<file path="src/rtl/dsp_seq_pkg.sv">
// Shared opmode constants, tag encoding and FSM states for the DSP48A1 MAC sequencer.
package dsp_seq_pkg;

    localparam logic [7:0] OPM_CLR  = 8'h01;  // Z=0, X=M
    localparam logic [7:0] OPM_ACC  = 8'h09;  // Z=P, X=M
    localparam logic [7:0] OPM_HOLD = 8'h08;  // Z=P, X=0
    localparam logic [7:0] OPM_IDLE = 8'h00;

    typedef enum logic [1:0] {
        TAG_NONE,
        TAG_BUBBLE,
        TAG_FIRST,
        TAG_ACC
    } tag_kind_e;

    typedef struct packed {
        tag_kind_e kind;
        logic      last;
    } tag_t;

    localparam tag_t TAG_IDLE = '{kind: TAG_NONE, last: 1'b0};

    typedef enum logic [1:0] {
        StIdle,
        StRun,
        StDrain,
        StDone
    } state_e;

    function automatic logic [7:0] tag_opmode(tag_kind_e kind);
        logic [7:0] opm;
        unique case (kind)
            TAG_FIRST:  opm = OPM_CLR;
            TAG_ACC:    opm = OPM_ACC;
            TAG_BUBBLE: opm = OPM_HOLD;
            TAG_NONE:   opm = OPM_IDLE;
            default:    opm = OPM_IDLE;
        endcase
        return opm;
    endfunction

endpackage

</file>
<file path="src/rtl/dsp_seq_tagpipe.sv">
// Shift register carrying per-cycle term tags alongside the slice pipeline.
module dsp_seq_tagpipe
    import dsp_seq_pkg::*;
#(
    parameter int unsigned Depth = 3,
    parameter int unsigned OpTap = 1
) (
    input  logic      clk,
    input  logic      rst,
    input  tag_t      tag_in,
    output tag_kind_e op_kind,
    output tag_t      tag_p
);

    // Stage 0 lines up with the operands on dsp_a/dsp_b.
    tag_t pipe_q [Depth+1];

    always_ff @(posedge clk or posedge rst) begin
        if (rst) begin
            for (int i = 0; i <= int'(Depth); i++) begin
                pipe_q[i] <= TAG_IDLE;
            end
        end else begin
            pipe_q[0] <= tag_in;
            for (int i = 1; i <= int'(Depth); i++) begin
                pipe_q[i] <= pipe_q[i-1];
            end
        end
    end

    assign op_kind = pipe_q[OpTap].kind;
    assign tag_p   = pipe_q[Depth];

endmodule

</file>
<file path="src/rtl/dsp_mac_sequencer.sv">
// Dot-product sequencer feeding one DSP48A1 slice from a valid/ready operand stream.
// Define MAC_OVF_EN to add the sticky m_ovf carry-out flag.
module dsp_mac_sequencer
    import dsp_seq_pkg::*;
#(
    parameter int unsigned P_LAT   = 3,
    parameter int unsigned OP_DLY  = 1,
    parameter int unsigned COUNT_W = 16
) (
    input  logic               clk,
    input  logic               rst,
    input  logic               s_valid,
    output logic               s_ready,
    input  logic [17:0]        s_a,
    input  logic [17:0]        s_b,
    input  logic               s_last,
    output logic [17:0]        dsp_a,
    output logic [17:0]        dsp_b,
    output logic [17:0]        dsp_d,
    output logic [7:0]         dsp_opmode,
    output logic               dsp_carryin,
    input  logic [47:0]        dsp_p,
    input  logic               dsp_carryout,
    output logic               m_valid,
    input  logic               m_ready,
    output logic [47:0]        m_result,
`ifdef MAC_OVF_EN
    output logic               m_ovf,
`endif
    output logic [COUNT_W-1:0] m_count
);

    state_e             state_q, state_d;
    tag_t               tag_in, tag_p;
    tag_kind_e          op_kind;
    logic               alive_q;
    logic               accept, load, capture, last_done;
    logic [17:0]        a_q, b_q;
    logic [COUNT_W-1:0] cnt_q, cnt_d;
    logic [47:0]        result_q;

    dsp_seq_tagpipe #(
        .Depth (P_LAT),
        .OpTap (OP_DLY)
    ) u_tagpipe (
        .clk     (clk),
        .rst     (rst),
        .tag_in  (tag_in),
        .op_kind (op_kind),
        .tag_p   (tag_p)
    );

    // alive_q keeps s_ready low until the first edge after reset.
    assign s_ready   = alive_q && (state_q == StIdle || state_q == StRun);
    assign accept    = s_valid && s_ready;
    assign last_done = tag_p.last && (tag_p.kind == TAG_FIRST || tag_p.kind == TAG_ACC);

    always_comb begin
        state_d = state_q;
        tag_in  = TAG_IDLE;
        load    = 1'b0;
        capture = 1'b0;
        cnt_d   = cnt_q;
        unique case (state_q)
            StIdle: begin
                if (accept) begin
                    tag_in  = '{kind: TAG_FIRST, last: s_last};
                    load    = 1'b1;
                    cnt_d   = COUNT_W'(1);
                    state_d = s_last ? StDrain : StRun;
                end
            end
            StRun: begin
                if (accept) begin
                    tag_in = '{kind: TAG_ACC, last: s_last};
                    load   = 1'b1;
                    cnt_d  = cnt_q + COUNT_W'(1);
                    if (s_last) begin
                        state_d = StDrain;
                    end
                end else begin
                    tag_in = '{kind: TAG_BUBBLE, last: 1'b0};
                end
            end
            StDrain: begin
                if (last_done) begin
                    capture = 1'b1;
                    state_d = StDone;
                end
            end
            StDone: begin
                if (m_ready) begin
                    state_d = StIdle;
                end
            end
            default: state_d = StIdle;
        endcase
    end

    always_ff @(posedge clk or posedge rst) begin
        if (rst) begin
            state_q  <= StIdle;
            alive_q  <= 1'b0;
            a_q      <= '0;
            b_q      <= '0;
            cnt_q    <= '0;
            result_q <= '0;
        end else begin
            state_q <= state_d;
            alive_q <= 1'b1;
            cnt_q   <= cnt_d;
            if (load) begin
                a_q <= s_a;
                b_q <= s_b;
            end
            if (capture) begin
                result_q <= dsp_p;
            end
        end
    end

`ifdef MAC_OVF_EN
    logic ovf_q;

    // Carry is only meaningful on cycles where P holds an accumulated term.
    always_ff @(posedge clk or posedge rst) begin
        if (rst) begin
            ovf_q <= 1'b0;
        end else if (tag_p.kind == TAG_FIRST) begin
            ovf_q <= 1'b0;
        end else if (tag_p.kind == TAG_ACC && dsp_carryout) begin
            ovf_q <= 1'b1;
        end
    end

    assign m_ovf = ovf_q;
`else
    logic unused_carryout;
    assign unused_carryout = dsp_carryout;
`endif

    assign dsp_a       = a_q;
    assign dsp_b       = b_q;
    assign dsp_d       = '0;
    assign dsp_carryin = 1'b0;
    assign dsp_opmode  = tag_opmode(op_kind);
    assign m_valid     = (state_q == StDone);
    assign m_result    = result_q;
    assign m_count     = cnt_q;

endmodule

</file>
<file path="config.mk">
export PLATFORM = asap7
export DESIGN_NAME = dsp_mac_sequencer
export DESIGN_NICKNAME = d
export VERILOG_FILES = /design/src/rtl/dsp_seq_pkg.sv /design/src/rtl/dsp_seq_tagpipe.sv /design/src/rtl/dsp_mac_sequencer.sv
export SDC_FILE = /design/constraint.sdc
export NUM_CORES = 1
export LEC_CHECK = 0
export BUFFER_PORTS_ARGS = -buffer_cell BUFx2_ASAP7_75t_R
export CAP_MARGIN = 20
export CORE_MARGIN = 1.2
export CORE_UTILIZATION = 51
export CORNER = BC
export CTS_BUF_LIST = BUFx4_ASAP7_75t_R BUFx8_ASAP7_75t_R BUFx16f_ASAP7_75t_R
export CTS_CLUSTER_DIAMETER = 25
export DETAILED_ROUTE_END_ITERATION = 12
export GPL_TIMING_DRIVEN = 0
export PLACE_DENSITY_LB_ADDON = 0.2
export SKIP_LAST_GASP = 1
export SYNTH_ARGS = -nofsm -noshare
export SYNTH_HDL_FRONTEND = slang
export SYNTH_SLANG_ARGS = --single-unit
export TNS_END_PERCENT = 50
</file>
<file path="constraint.sdc">
# times in ps, capacitances in fF
create_clock -name clk -period 267 [get_ports clk]
set_input_delay 13.35 -clock clk [delete_from_list [all_inputs] [get_ports clk]]
set_output_delay 13.35 -clock clk [all_outputs]
set_load 5 [all_outputs]
</file>
==> metrics.md, run 1 <==
| Metric | Value |
|---|---|
| Gr ovfl total | `0` |
| Worst Path Arrival | `approximately 290 ps` |
| Antenna Nets Post-Route | `0` |
| Diode count | `0` |
| Yosys reg bits | `~110` |
| DP Worst Slack | `about 64 ps` |
| P_int | `about 2.4 mW` |
| Crit Path Class | `flip-flop to flip-flop` |
| Critical path launch point type | `flip-flop` |
| Pwr dens | `29,200 nW/um^2` |
| Number of global-route vias before repair | `6,591` |
| CTS tree | `done` |
| Syn-to-layout area delta | `79.2%` |
| Hold WC Path Type | `primary input to flip-flop` |
| Worst skew pair latency | `just under 80 ps` |
| IO buf count | `192` |
| Peak Freq | `4310 MHz` |
| Mean routed wirelength per cell | `between 2 and 2.5 um` |
| Worst Clk Skew | `between 6 and 7 ps` |
| Detailed Route WL | `between 2000 and 3000 um` |
| Worst path bufs/invs | `6` |
| Gate count of the mapped netlist | `510` |
| Final setup fails | `0` |
| First-pass GRT wire length | `around 3300 um` |
| Reg2reg path depth | `9` |
| Vias | `slightly above 8,000` |
| Final core utilization | `93.4%` |
| VDD IR max | `between 9 and 10 mV` |
| Gr usage total | `12.3%` |
| Most used cell, CP | `BUFx2` |
| Fin crit period | `232 ps` |
| Placed Area | `about 97 sq um` |
| Largest net degree at the start of global routing | `45` |
| Cell family with most CP delay | `buffers and inverters` |
| Crit path cell chain | `BUFx2 -> INVx2 -> OR3x1 -> BUFx2 -> BUFx2 -> OR2x2 -> BUFx2 -> OA21x2 -> BUFx2` |
| Vias per cell | `between 6 and 7` |
| Pre-antenna DRT Iters | `4` |
| Post-CTS Setup Inserts | `0` |
| DRC violations left | `0` |
| Htree depth | `4` |
| Crit Path Max Fanout | `10` |
| Final hold violations | `0` |
| Leakage | `73.3 nW` |
| # resized after CTS | `0` |
| Worst path required time | `roughly 330 ps` |
| Primary FF master, synth | `DFFASRHQNx1` |
| DP Wirelength | `about 1300 um` |
| Layout Cells excl Fill | `around 1,400` |
| Register area share after synthesis | `between 50% and 60%` |
| Commonest cells in the netlist | `DFFASRHQNx1, INVx1, OA21x2` |
| Slowest stage cell, crit path | `DFFASRHQNx1` |
| Core Region | `142 sq um` |
| Hold depth | `6` |
| RSZ-0062 raised after global routing | `false` |
| Finished Cell Area | `between 100 and 150 sq um` |
| Clock Sink Count | `~110` |
| Worst path depth | `9` |
| R2R setup slack | `between 30 and 40 ps` |
| Clock share of power | `25.4%` |
| Crit end category | `flip-flop` |
| Avg Inst Size Synth | `approximately 0.15 sq um` |
| Post-Syn Area | `between 70 and 80 sq um` |
| Reg clk slew, reported paths | `about 10 ps` |
| CTS buffer count | `17` |
| Die extent in y | `approximately 14 um` |
| Tcrit/Tclk final | `86.9%` |
| Sw Ratio | `a little under two fifths` |
| Iter 0 DRT Violations | `207` |
| Run status | `complete, no violations` |
| Number of top-level pins | `between 200 and 250` |
| Die Span X | `around 14 um` |
| Placement row count | `between 40 and 50` |
| Post-synth top area share | `roughly 58%` |
| Worst rel slew slack | `a little over three fifths` |
| Final net count | `1,348` |
| Initial Util | `52.1%` |
| Clk Tree Root Cell | `BUFx4` |
| Max stage delay on crit path | `just under 40 ps` |
| Share of cells above drive strength 1 | `around 65%` |
| Reg power frac | `approximately 28%` |
| Yosys cell types | `28` |
| Final Max Slew Viols | `0` |
| Setup ws final | `between 30 and 40 ps` |
| Combinational group share of total power | `between 40 and 50%` |
| Switching power | `between 1 and 1.5 mW` |
| Placed cell count | `929` |
| Synth async-reset ratio | `100%` |
| DIE AREA | `209 sq um` |
| Hold Buf Count CTS | `196` |
| Max-cap check violation count | `0` |
| Top cells by area, synth | `DFFASRHQNx1, OA21x2, INVx1, NAND2x1, OR2x2` |
| Max clock buf depth | `2` |
| Worst slew pin tran | `119 ps` |
| GPL Wtd Cong | `0.565` |
| Syn. warnings | `1` |
| Synth area leader | `DFFASRHQNx1` |
worst min-delay path, cell delays in order:
cell and delay (ps):
BUFx2 11, BUFx2 13, BUFx2 13, BUFx2 12, OA21x2 16, BUFx2 12
cells in the final DEF, fill, tap and decap left out, drive strengths merged:
master,instances
AND2,9
AND3,8
AO21,2
AOI21,1
BUF,664
DFFASRHQN,113
INV,126
NAND2,52
NOR2,1
OA21,86
OA211,2
OAI21,5
OR2,38
OR3,11
OR4,7
OR5,1
TIEHI,114
TIELO,25
XNOR2,6
power groups by stage:
stage | clock network, mW | logic, mW | registers, mW
floorplan | 0 | 1.03 | 1.05
global placement | 0 | 1.38 | 1.06
detailed placement | 0 | 1.40 | 1.06
CTS | 0.978 | 1.60 | 1.05
global route | 1.01 | 1.87 | 1.08
finish | 0.988 | 1.82 | 1.08
stage by stage:
| step | hold slack [ps] | setup TNS [ps] | total power, mW |
|---|---|---|---|
| after floorplan | 17.3 | 0 | 2.08 |
| after global placement | 29.7 | -1418 | 2.44 |
| after detailed placement | 29.9 | 0 | 2.46 |
| after CTS | -40.8 | 0 | 3.63 |
| after global routing | -1.27 | 0 | 3.96 |
| final | 2.50 | 0 | 3.88 |
registers in the layout, indices dropped and copies added, names as in the netlist:
name               count
alive_q                1
dsp_a                 18
dsp_b                 18
m_count               16
m_result              48
state_q                2
u_tagpipe.op_kind      2
u_tagpipe.pipe_q       6
u_tagpipe.tag_p        2
cell families (layout without fill, tap and decap cells):
family	Yosys count	after routing	share of synthesized area (%)
buffers and inverters	166	790	12.2
and+or+nand+nor	127	127	15.3
DFF	113	113	57.7
AOI/OAI and AO/OA	96	96	13.3
xor gates and xnor gates	6	6	1.37
other	2	139	0.118
area by class of cell:
type,instances,area (sq um)
repair buffers,592,43.7
flip-flops and latches,113,42.8
multi-input cells,229,22.3
fillers,362,9.39
tie cells,139,6.08
clock buffers,21,5.79
inverters,115,5.09
plain buffers,51,3.98
well taps,88,2.57
clock inverters,11,0.758
routing by layer:
layer	wire length (um)	up-vias	global-route usage (%)
M7	4	-	0
M6	0	2	0
M5	186	2	5.10
M4	420	198	5.77
M3	1560	973	25.6
M2	767	4192	23.9
M1	-	2857	-
final timing paths:
kind | start | end
worst min-delay path | dsp_p[5] | m_result[5]
max in group asynchronous | rst | dsp_b[3]
worst max register to register | state_q[1] | dsp_a[7]
min in group asynchronous | rst | m_result[11]
worst max-delay path | state_q[1] | dsp_a[7]
worst min register to register | u_tagpipe.pipe_q[3] | u_tagpipe.tag_p[0]
Power figures use the tool's default switching activity.
==> inputs of run 2 (changes only) <==
- SYNTH_HIERARCHICAL: unset -> 1
- SYNTH_MINIMUM_KEEP_SIZE: unset -> 0
==> run 2 against run 1 <==
Against the previous run: count of clock-buffer cells in the layout unchanged; clock power about the same; critical endpoint is now dsp_b[13]; via count down 0.52%; hold slack worse by 1.3 ps; sequential power about the same; sequential share of layout area up 0.056 points; wire length down 0.51%; first-iteration DRC count down 33%; power up 0.36%; die area up 0.82%.
==> metrics.md, run 2 <==
| Metric | Value |
|---|---|
| # fillers | `380` |
| Final hold violations | `0` |
| Final net count | `around 1,300` |
| Die Span X | `approximately 15 um` |
| Finished Cell Area | `around 130 sq um` |
| Htree depth | `4` |
| Clock Sink Count | `around 110` |
| Avg Inst Size Synth | `about 0.14 sq um` |
| Clock share of power | `about 26%` |
| Syn. warnings | `33` |
| Commonest non-fill, non-tap cells in the layout | `BUFx2, TIEHIx1, DFFASRHQNx1, INVx1, OA21x2` |
| Crit end category | `flip-flop` |
| GPL Wtd Cong | `approximately 0.56` |
| Pwr dens | `29,300 nW/um^2` |
| Sw Ratio | `a little under two fifths` |
| Pre-antenna DRT Iters | `4` |
| Die extent in y | `roughly 15 um` |
| # resized after CTS | `0` |
| Worst Clk Skew | `just over 5 ps` |
| Share of cells above drive strength 1 | `between 60% and 70%` |
| Commonest non-fill, non-tap cell in the layout | `BUFx2` |
| Hold Buf Count CTS | `approximately 200` |
| Crit Path Class | `flip-flop to flip-flop` |
| Peak Freq | `around 4400 MHz` |
| Initial Util | `52.4%` |
| Clk Tree Root Cell | `BUFx4` |
| Crit path cell chain | `BUFx2 -> INVx2 -> OR3x1 -> BUFx2 -> BUFx2 -> OR2x2 -> BUFx2 -> OA21x2 -> BUFx2` |
| Tcrit/Tclk final | `between 80% and 90%` |
| Switching power | `approximately 1.5 mW` |
| Reg2reg path depth | `9` |
| Max stage delay on crit path | `approximately 38 ps` |
| Critical path launch point type | `flip-flop` |
| Syn-to-layout area delta | `77.1%` |
| Reg power frac | `about 28%` |
| Reg clk slew, reported paths | `10 ps` |
| Placed Area | `just under 100 sq um` |
| Leakage | `approximately 74 nW` |
| Detailed Route WL | `between 2000 and 3000 um` |
| Gr usage total | `between 10% and 20%` |
| Fin crit period | `roughly 230 ps` |
| Final Max Slew Viols | `0` |
| Placement row count | `44` |
| RSZ-0062 raised after global routing | `false` |
| Number of top-level pins | `approximately 220` |
| Slowest stage cell, crit path | `DFFASRHQNx1` |
| Most used cell, CP | `BUFx2` |
| Cell family with most CP delay | `buffers and inverters` |
| Worst slew pin tran | `approximately 110 ps` |
| Worst path required time | `between 300 and 400 ps` |
| Area of the multi-input gates | `between 20 and 25 sq um` |
| Worst rel slew slack | `between 60% and 70%` |
| Combinational group share of total power | `46.2%` |
| DP Wirelength | `1260 um` |
| VDD IR max | `between 9 and 10 mV` |
| Mean routed wirelength per cell | `between 2 and 2.5 um` |
| CTS tree | `done` |
| Worst skew pair latency | `just under 80 ps` |
| Largest net degree at the start of global routing | `45` |
| Reg area | `42.8 sq um` |
| Hold depth | `6` |
| Post-Syn Area | `between 70 and 80 sq um` |
| Max-cap check violation count | `0` |
| WL M2 | `roughly 750 um` |
| Final setup fails | `0` |
| DRC violations left | `0` |
| Final core utilization | `between 90% and 100%` |
| Core Region | `about 140 sq um` |
| Max clock buf depth | `2` |
| Post-route setup TNS | `0 ps` |
| Crit Path Max Fanout | `10` |
| Gate count of the mapped netlist | `519` |
| DIE AREA | `around 210 sq um` |
| Diode count | `0` |
| Post-CTS Setup Inserts | `0` |
| Worst path depth | `9` |
| M3 routed WL | `roughly 1600 um` |
| Worst path bufs/invs | `6` |
| First-pass GRT wire length | `approximately 3300 um` |
| Routed wl M4 | `between 300 and 400 um` |
| Number of global-route vias before repair | `6,596` |
| Max reg flops | `48` |
| Antenna Nets Post-Route | `0` |
| CTS buffer count | `17` |
| Hold WC Path Type | `primary input to flip-flop` |
| IO buf count | `192` |
| Iter 0 DRT Violations | `138` |
| Vias | `roughly 8,200` |
| P_int | `2.43 mW` |
| Vias per cell | `6.05` |
| Worst Path Arrival | `between 200 and 300 ps` |
| Run status | `complete, no violations` |
| Gr ovfl total | `0` |
run 2: through the flow:
| stage | std cells | total power, mW | setup WS [ps] | hold slack, ps |
|---|---|---|---|---|
| after floorplan | 655 | 2.08 | 64.3 | 5.32 |
| after global placement | 935 | 2.45 | 0.996 | 26.7 |
| after detailed placement | 937 | 2.46 | 60.1 | 27.7 |
| after CTS | 1165 | 3.63 | 50.6 | -40.1 |
| after global routing | 1353 | 3.97 | 34.5 | -0.813 |
| final | 1353 | 3.90 | 41.1 | 1.24 |
run 2: worst reg2reg max path, stage delays in order, from the launching register on:
cell	delay [ps]
DFFASRHQNx1	38
BUFx2	24
INVx2	15
OR3x1	18
BUFx2	25
BUFx2	29
OR2x2	20
BUFx2	14
OA21x2	16
BUFx2	13
run 2: worst paths after layout:
kind	endpoint	slack (ps)	from
worst max register to register	dsp_b[13]	41	state_q[1]
max in group asynchronous	m_result[26]	160	rst
min in group asynchronous	u_tagpipe/pipe_q[11]	6	rst
worst max-delay path	dsp_b[13]	41	state_q[1]
worst min-delay path	m_result[19]	1	dsp_p[19]
worst min register to register	u_tagpipe/op_kind[1]	33	u_tagpipe/pipe_q[11]
run 2: final cells by class:
class	count	share of cell area (%)
flip-flops and latches	113	32.3
repair buffers	578	32.1
multi-input cells	233	17.0
tie cells	139	4.58
clock buffers	21	4.47
inverters	118	4.15
plain buffers	52	2.98
well taps	88	1.93
clock inverters	11	0.549
run 2: layer usage:
metal | vias up | global-route usage (%) | share of wire (%)
M1 | 2847 | - | -
M5 | 0 | 5.06 | 6.1
M3 | 897 | 25.7 | 55
M4 | 180 | 5.22 | 13
M6 | 0 | 0 | 0
M7 | - | 0 | 0
M2 | 4257 | 23.7 | 26
run 2: power groups by stage:
| stage | logic [mW] | registers, mW | clock network, mW |
|---|---|---|---|
| floorplan | 1.02 | 1.06 | 0 |
| global placement | 1.37 | 1.08 | 0 |
| detailed placement | 1.38 | 1.07 | 0 |
| CTS | 1.58 | 1.06 | 0.987 |
| global route | 1.85 | 1.10 | 1.03 |
| finish | 1.80 | 1.09 | 1.01 |
==> inputs of run 3 (changes only) <==
- ABC_AREA: unset -> 1
- CORE_UTILIZATION: 51 -> 52
- clock period: 267 -> 230 ps (I/O delays scaled with it)
==> run 3 against run 2 <==
Against the previous run: non-clock buffer count increased by 52; highest routed layer is now M7; register-to-register slack lost 28 ps; global-route usage shrank 0.25 points; largest power group unchanged; utilization increased by 1.8 points; hold slack better by 3.6 ps; setup slack lost 28 ps; die area increased by 3.5%; count of clock-buffer cells in the layout unchanged; clock skew grew 1.2 ps; sequential cell count stayed put; cell count grew 6.7%.
==> metrics.md, run 3 <==
| Metric | Value |
|---|---|
| VDD IR max | `9.93 mV` |
| DP Worst Slack | `33.0 ps` |
| Diode count | `0` |
| # fillers | `322` |
| Pwr dens | `about 35,000 nW/um^2` |
| Initial Util | `53.2%` |
| R2R setup slack | `approximately 13 ps` |
| Finished Cell Area | `~140 sq um` |
| Vias per cell | `~6.3` |
| Routed wl M4 | `roughly 500 um` |
| RSZ-0062 raised after global routing | `false` |
| Hold depth | `7` |
| Detailed Route WL | `around 3400 um` |
| Final setup fails | `0` |
| Number of global-route vias before repair | `just under 7,000` |
| Avg Inst Size Synth | `~0.14 sq um` |
| Worst Clk Skew | `around 6.3 ps` |
| Clk Tree Root Cell | `BUFx4` |
| Worst slew pin tran | `approximately 100 ps` |
| Gr usage total | `between 10% and 20%` |
| Die extent in y | `14.8 um` |
| IO buf count | `about 190` |
| GPL Wtd Cong | `roughly 0.56` |
| Placed cell count | `approximately 970` |
| Layout Cells excl Fill | `about 1,400` |
| Max clock buf depth | `2` |
| Htree depth | `4` |
| Max reg flops | `48` |
| Crit Path Max Fanout | `10` |
| Run status | `complete, no violations` |
| Critical path launch point type | `flip-flop` |
| CTS tree | `done` |
| Die Span X | `approximately 15 um` |
| Design Power | `around 5.0 mW` |
| Syn-to-layout area delta | `77.7%` |
| Final hold violations | `0` |
| CTS buffer count | `17` |
| Commonest non-fill, non-tap cell in the layout | `BUFx2` |
| Hold WC Path Type | `primary input to flip-flop` |
| Iter 0 DRT Violations | `between 200 and 250` |
| DRC violations left | `0` |
| Vias | `9,067` |
| DIE AREA | `between 200 and 250 sq um` |
| Peak Freq | `about 4600 MHz` |
| Mean routed wirelength per cell | `between 2 and 2.5 um` |
| Leakage | `76.2 nW` |
| Worst skew pair latency | `between 70 and 80 ps` |
| Hold EP | `u_tagpipe/pipe_q[9]` |
| Gr busiest metal | `M3` |
| R2r endpoint | `dsp_b[9]` |
| Max-cap check violation count | `0` |
| Gr ovfl total | `0` |
| First-pass GRT wire length | `between 3000 and 4000 um` |
| Hold_ws | `between 4 and 5 ps` |
| Fin crit period | `approximately 220 ps` |
| Number of top-level pins | `219` |
| WL M2 | `834 um` |
| M3 routed WL | `around 1800 um` |
| R2R Path Start | `state_q[1]` |
| Crit end category | `flip-flop` |
| DP Wirelength | `1360 um` |
| Final net count | `approximately 1,400` |
| Hold Buf Count CTS | `between 200 and 250` |
| Syn. warnings | `33` |
| Tcrit/Tclk final | `94.5%` |
| # resized after CTS | `0` |
| Setup ws final | `12.7 ps` |
| M2 Use GR | `around a quarter` |
| Post-Syn Area | `approximately 80 sq um` |
| Share of cells above drive strength 1 | `between 60% and 70%` |
| M3 usage | `between 20% and 30%` |
| Crit Path Class | `flip-flop to flip-flop` |
| M4 Use GR | `around 5.0%` |
| Antenna Nets Post-Route | `0` |
| Clock Sink Count | `113` |
| Final Max Slew Viols | `0` |
| Worst Path Arrival | `approximately 280 ps` |
| Core Region | `~150 sq um` |
| Pre-antenna DRT Iters | `4` |
| Worst path required time | `approximately 300 ps` |
| Gate count of the mapped netlist | `551` |
| Reg2reg path depth | `6` |
| Placement row count | `45` |
| Placed Area | `103 sq um` |
| Worst rel slew slack | `67.2%` |
| Largest net degree at the start of global routing | `44` |
| Reg clk slew, reported paths | `a little over 10 ps` |
| Min-delay src | `s_last` |
| Post-CTS Setup Inserts | `0` |
| Commonest non-fill, non-tap cells in the layout | `BUFx2, TIEHIx1, DFFASRHQNx1, INVx1, NAND2x1` |
==> run 3: power by group <==
part	total [mW]	switching [mW]	internal (mW)
sequential	1.35	0.245	1.10
combinational	2.50	1.33	1.17
clock	1.16	0.395	0.766
total	5.01	1.97	3.04
==> run 3: worst max-delay path by stage <==
| stage | start | slack (ps) | end | cells past startpoint |
|---|---|---|---|---|
| floorplan | rst | 29 | alive_q | 1 |
| global placement | rst | -34 | m_result[7] | 2 |
| detailed placement | state_q[1] | 33 | m_count[14] | 5 |
| CTS | state_q[1] | 22 | dsp_b[8] | 6 |
| global route | state_q[1] | 9 | dsp_b[14] | 6 |
| finish | state_q[1] | 13 | dsp_b[9] | 6 |
==> run 3: per-layer routing <==
layer / vias to the layer above / share of wire, %
M5: 6 / 6.5
M7: - / 0.12
M6: 2 / 0
M4: 203 / 15
M3: 1123 / 54
M2: 4683 / 25
M1: 3050 / -
==> run 3: worst max-delay path: stages, from the launching register on <==
cell and delay [ps]:
DFFASRHQNx1 63, NAND3x2 45, BUFx6f 26, BUFx6f 17, AND2x2 15, AO21x1 12
BUFx2 14
==> run 3: area by class of cell <==
type	count	area, sq um	share of cell area (%)
Sequential cell	113	42.8	30.3
Clock buffer	21	5.86	4.14
Timing Repair Buffer	634	46.7	33.0
Multi-Input combinational cell	264	25.9	18.3
Buffer	48	4.99	3.52
Inverter	123	5.85	4.13
Tie cell	139	6.08	4.30
Clock inverter	11	0.744	0.525
Tap cell	90	2.62	1.85
==> run 3: through the flow <==
stage | setup TNS [ps] | utilization [%]
after floorplan | 0 | -
after global placement | -3111 | 68.3
after detailed placement | 0 | 68.8
after CTS | 0 | 83.0
after global routing | 0 | 94.6
final | 0 | 94.6
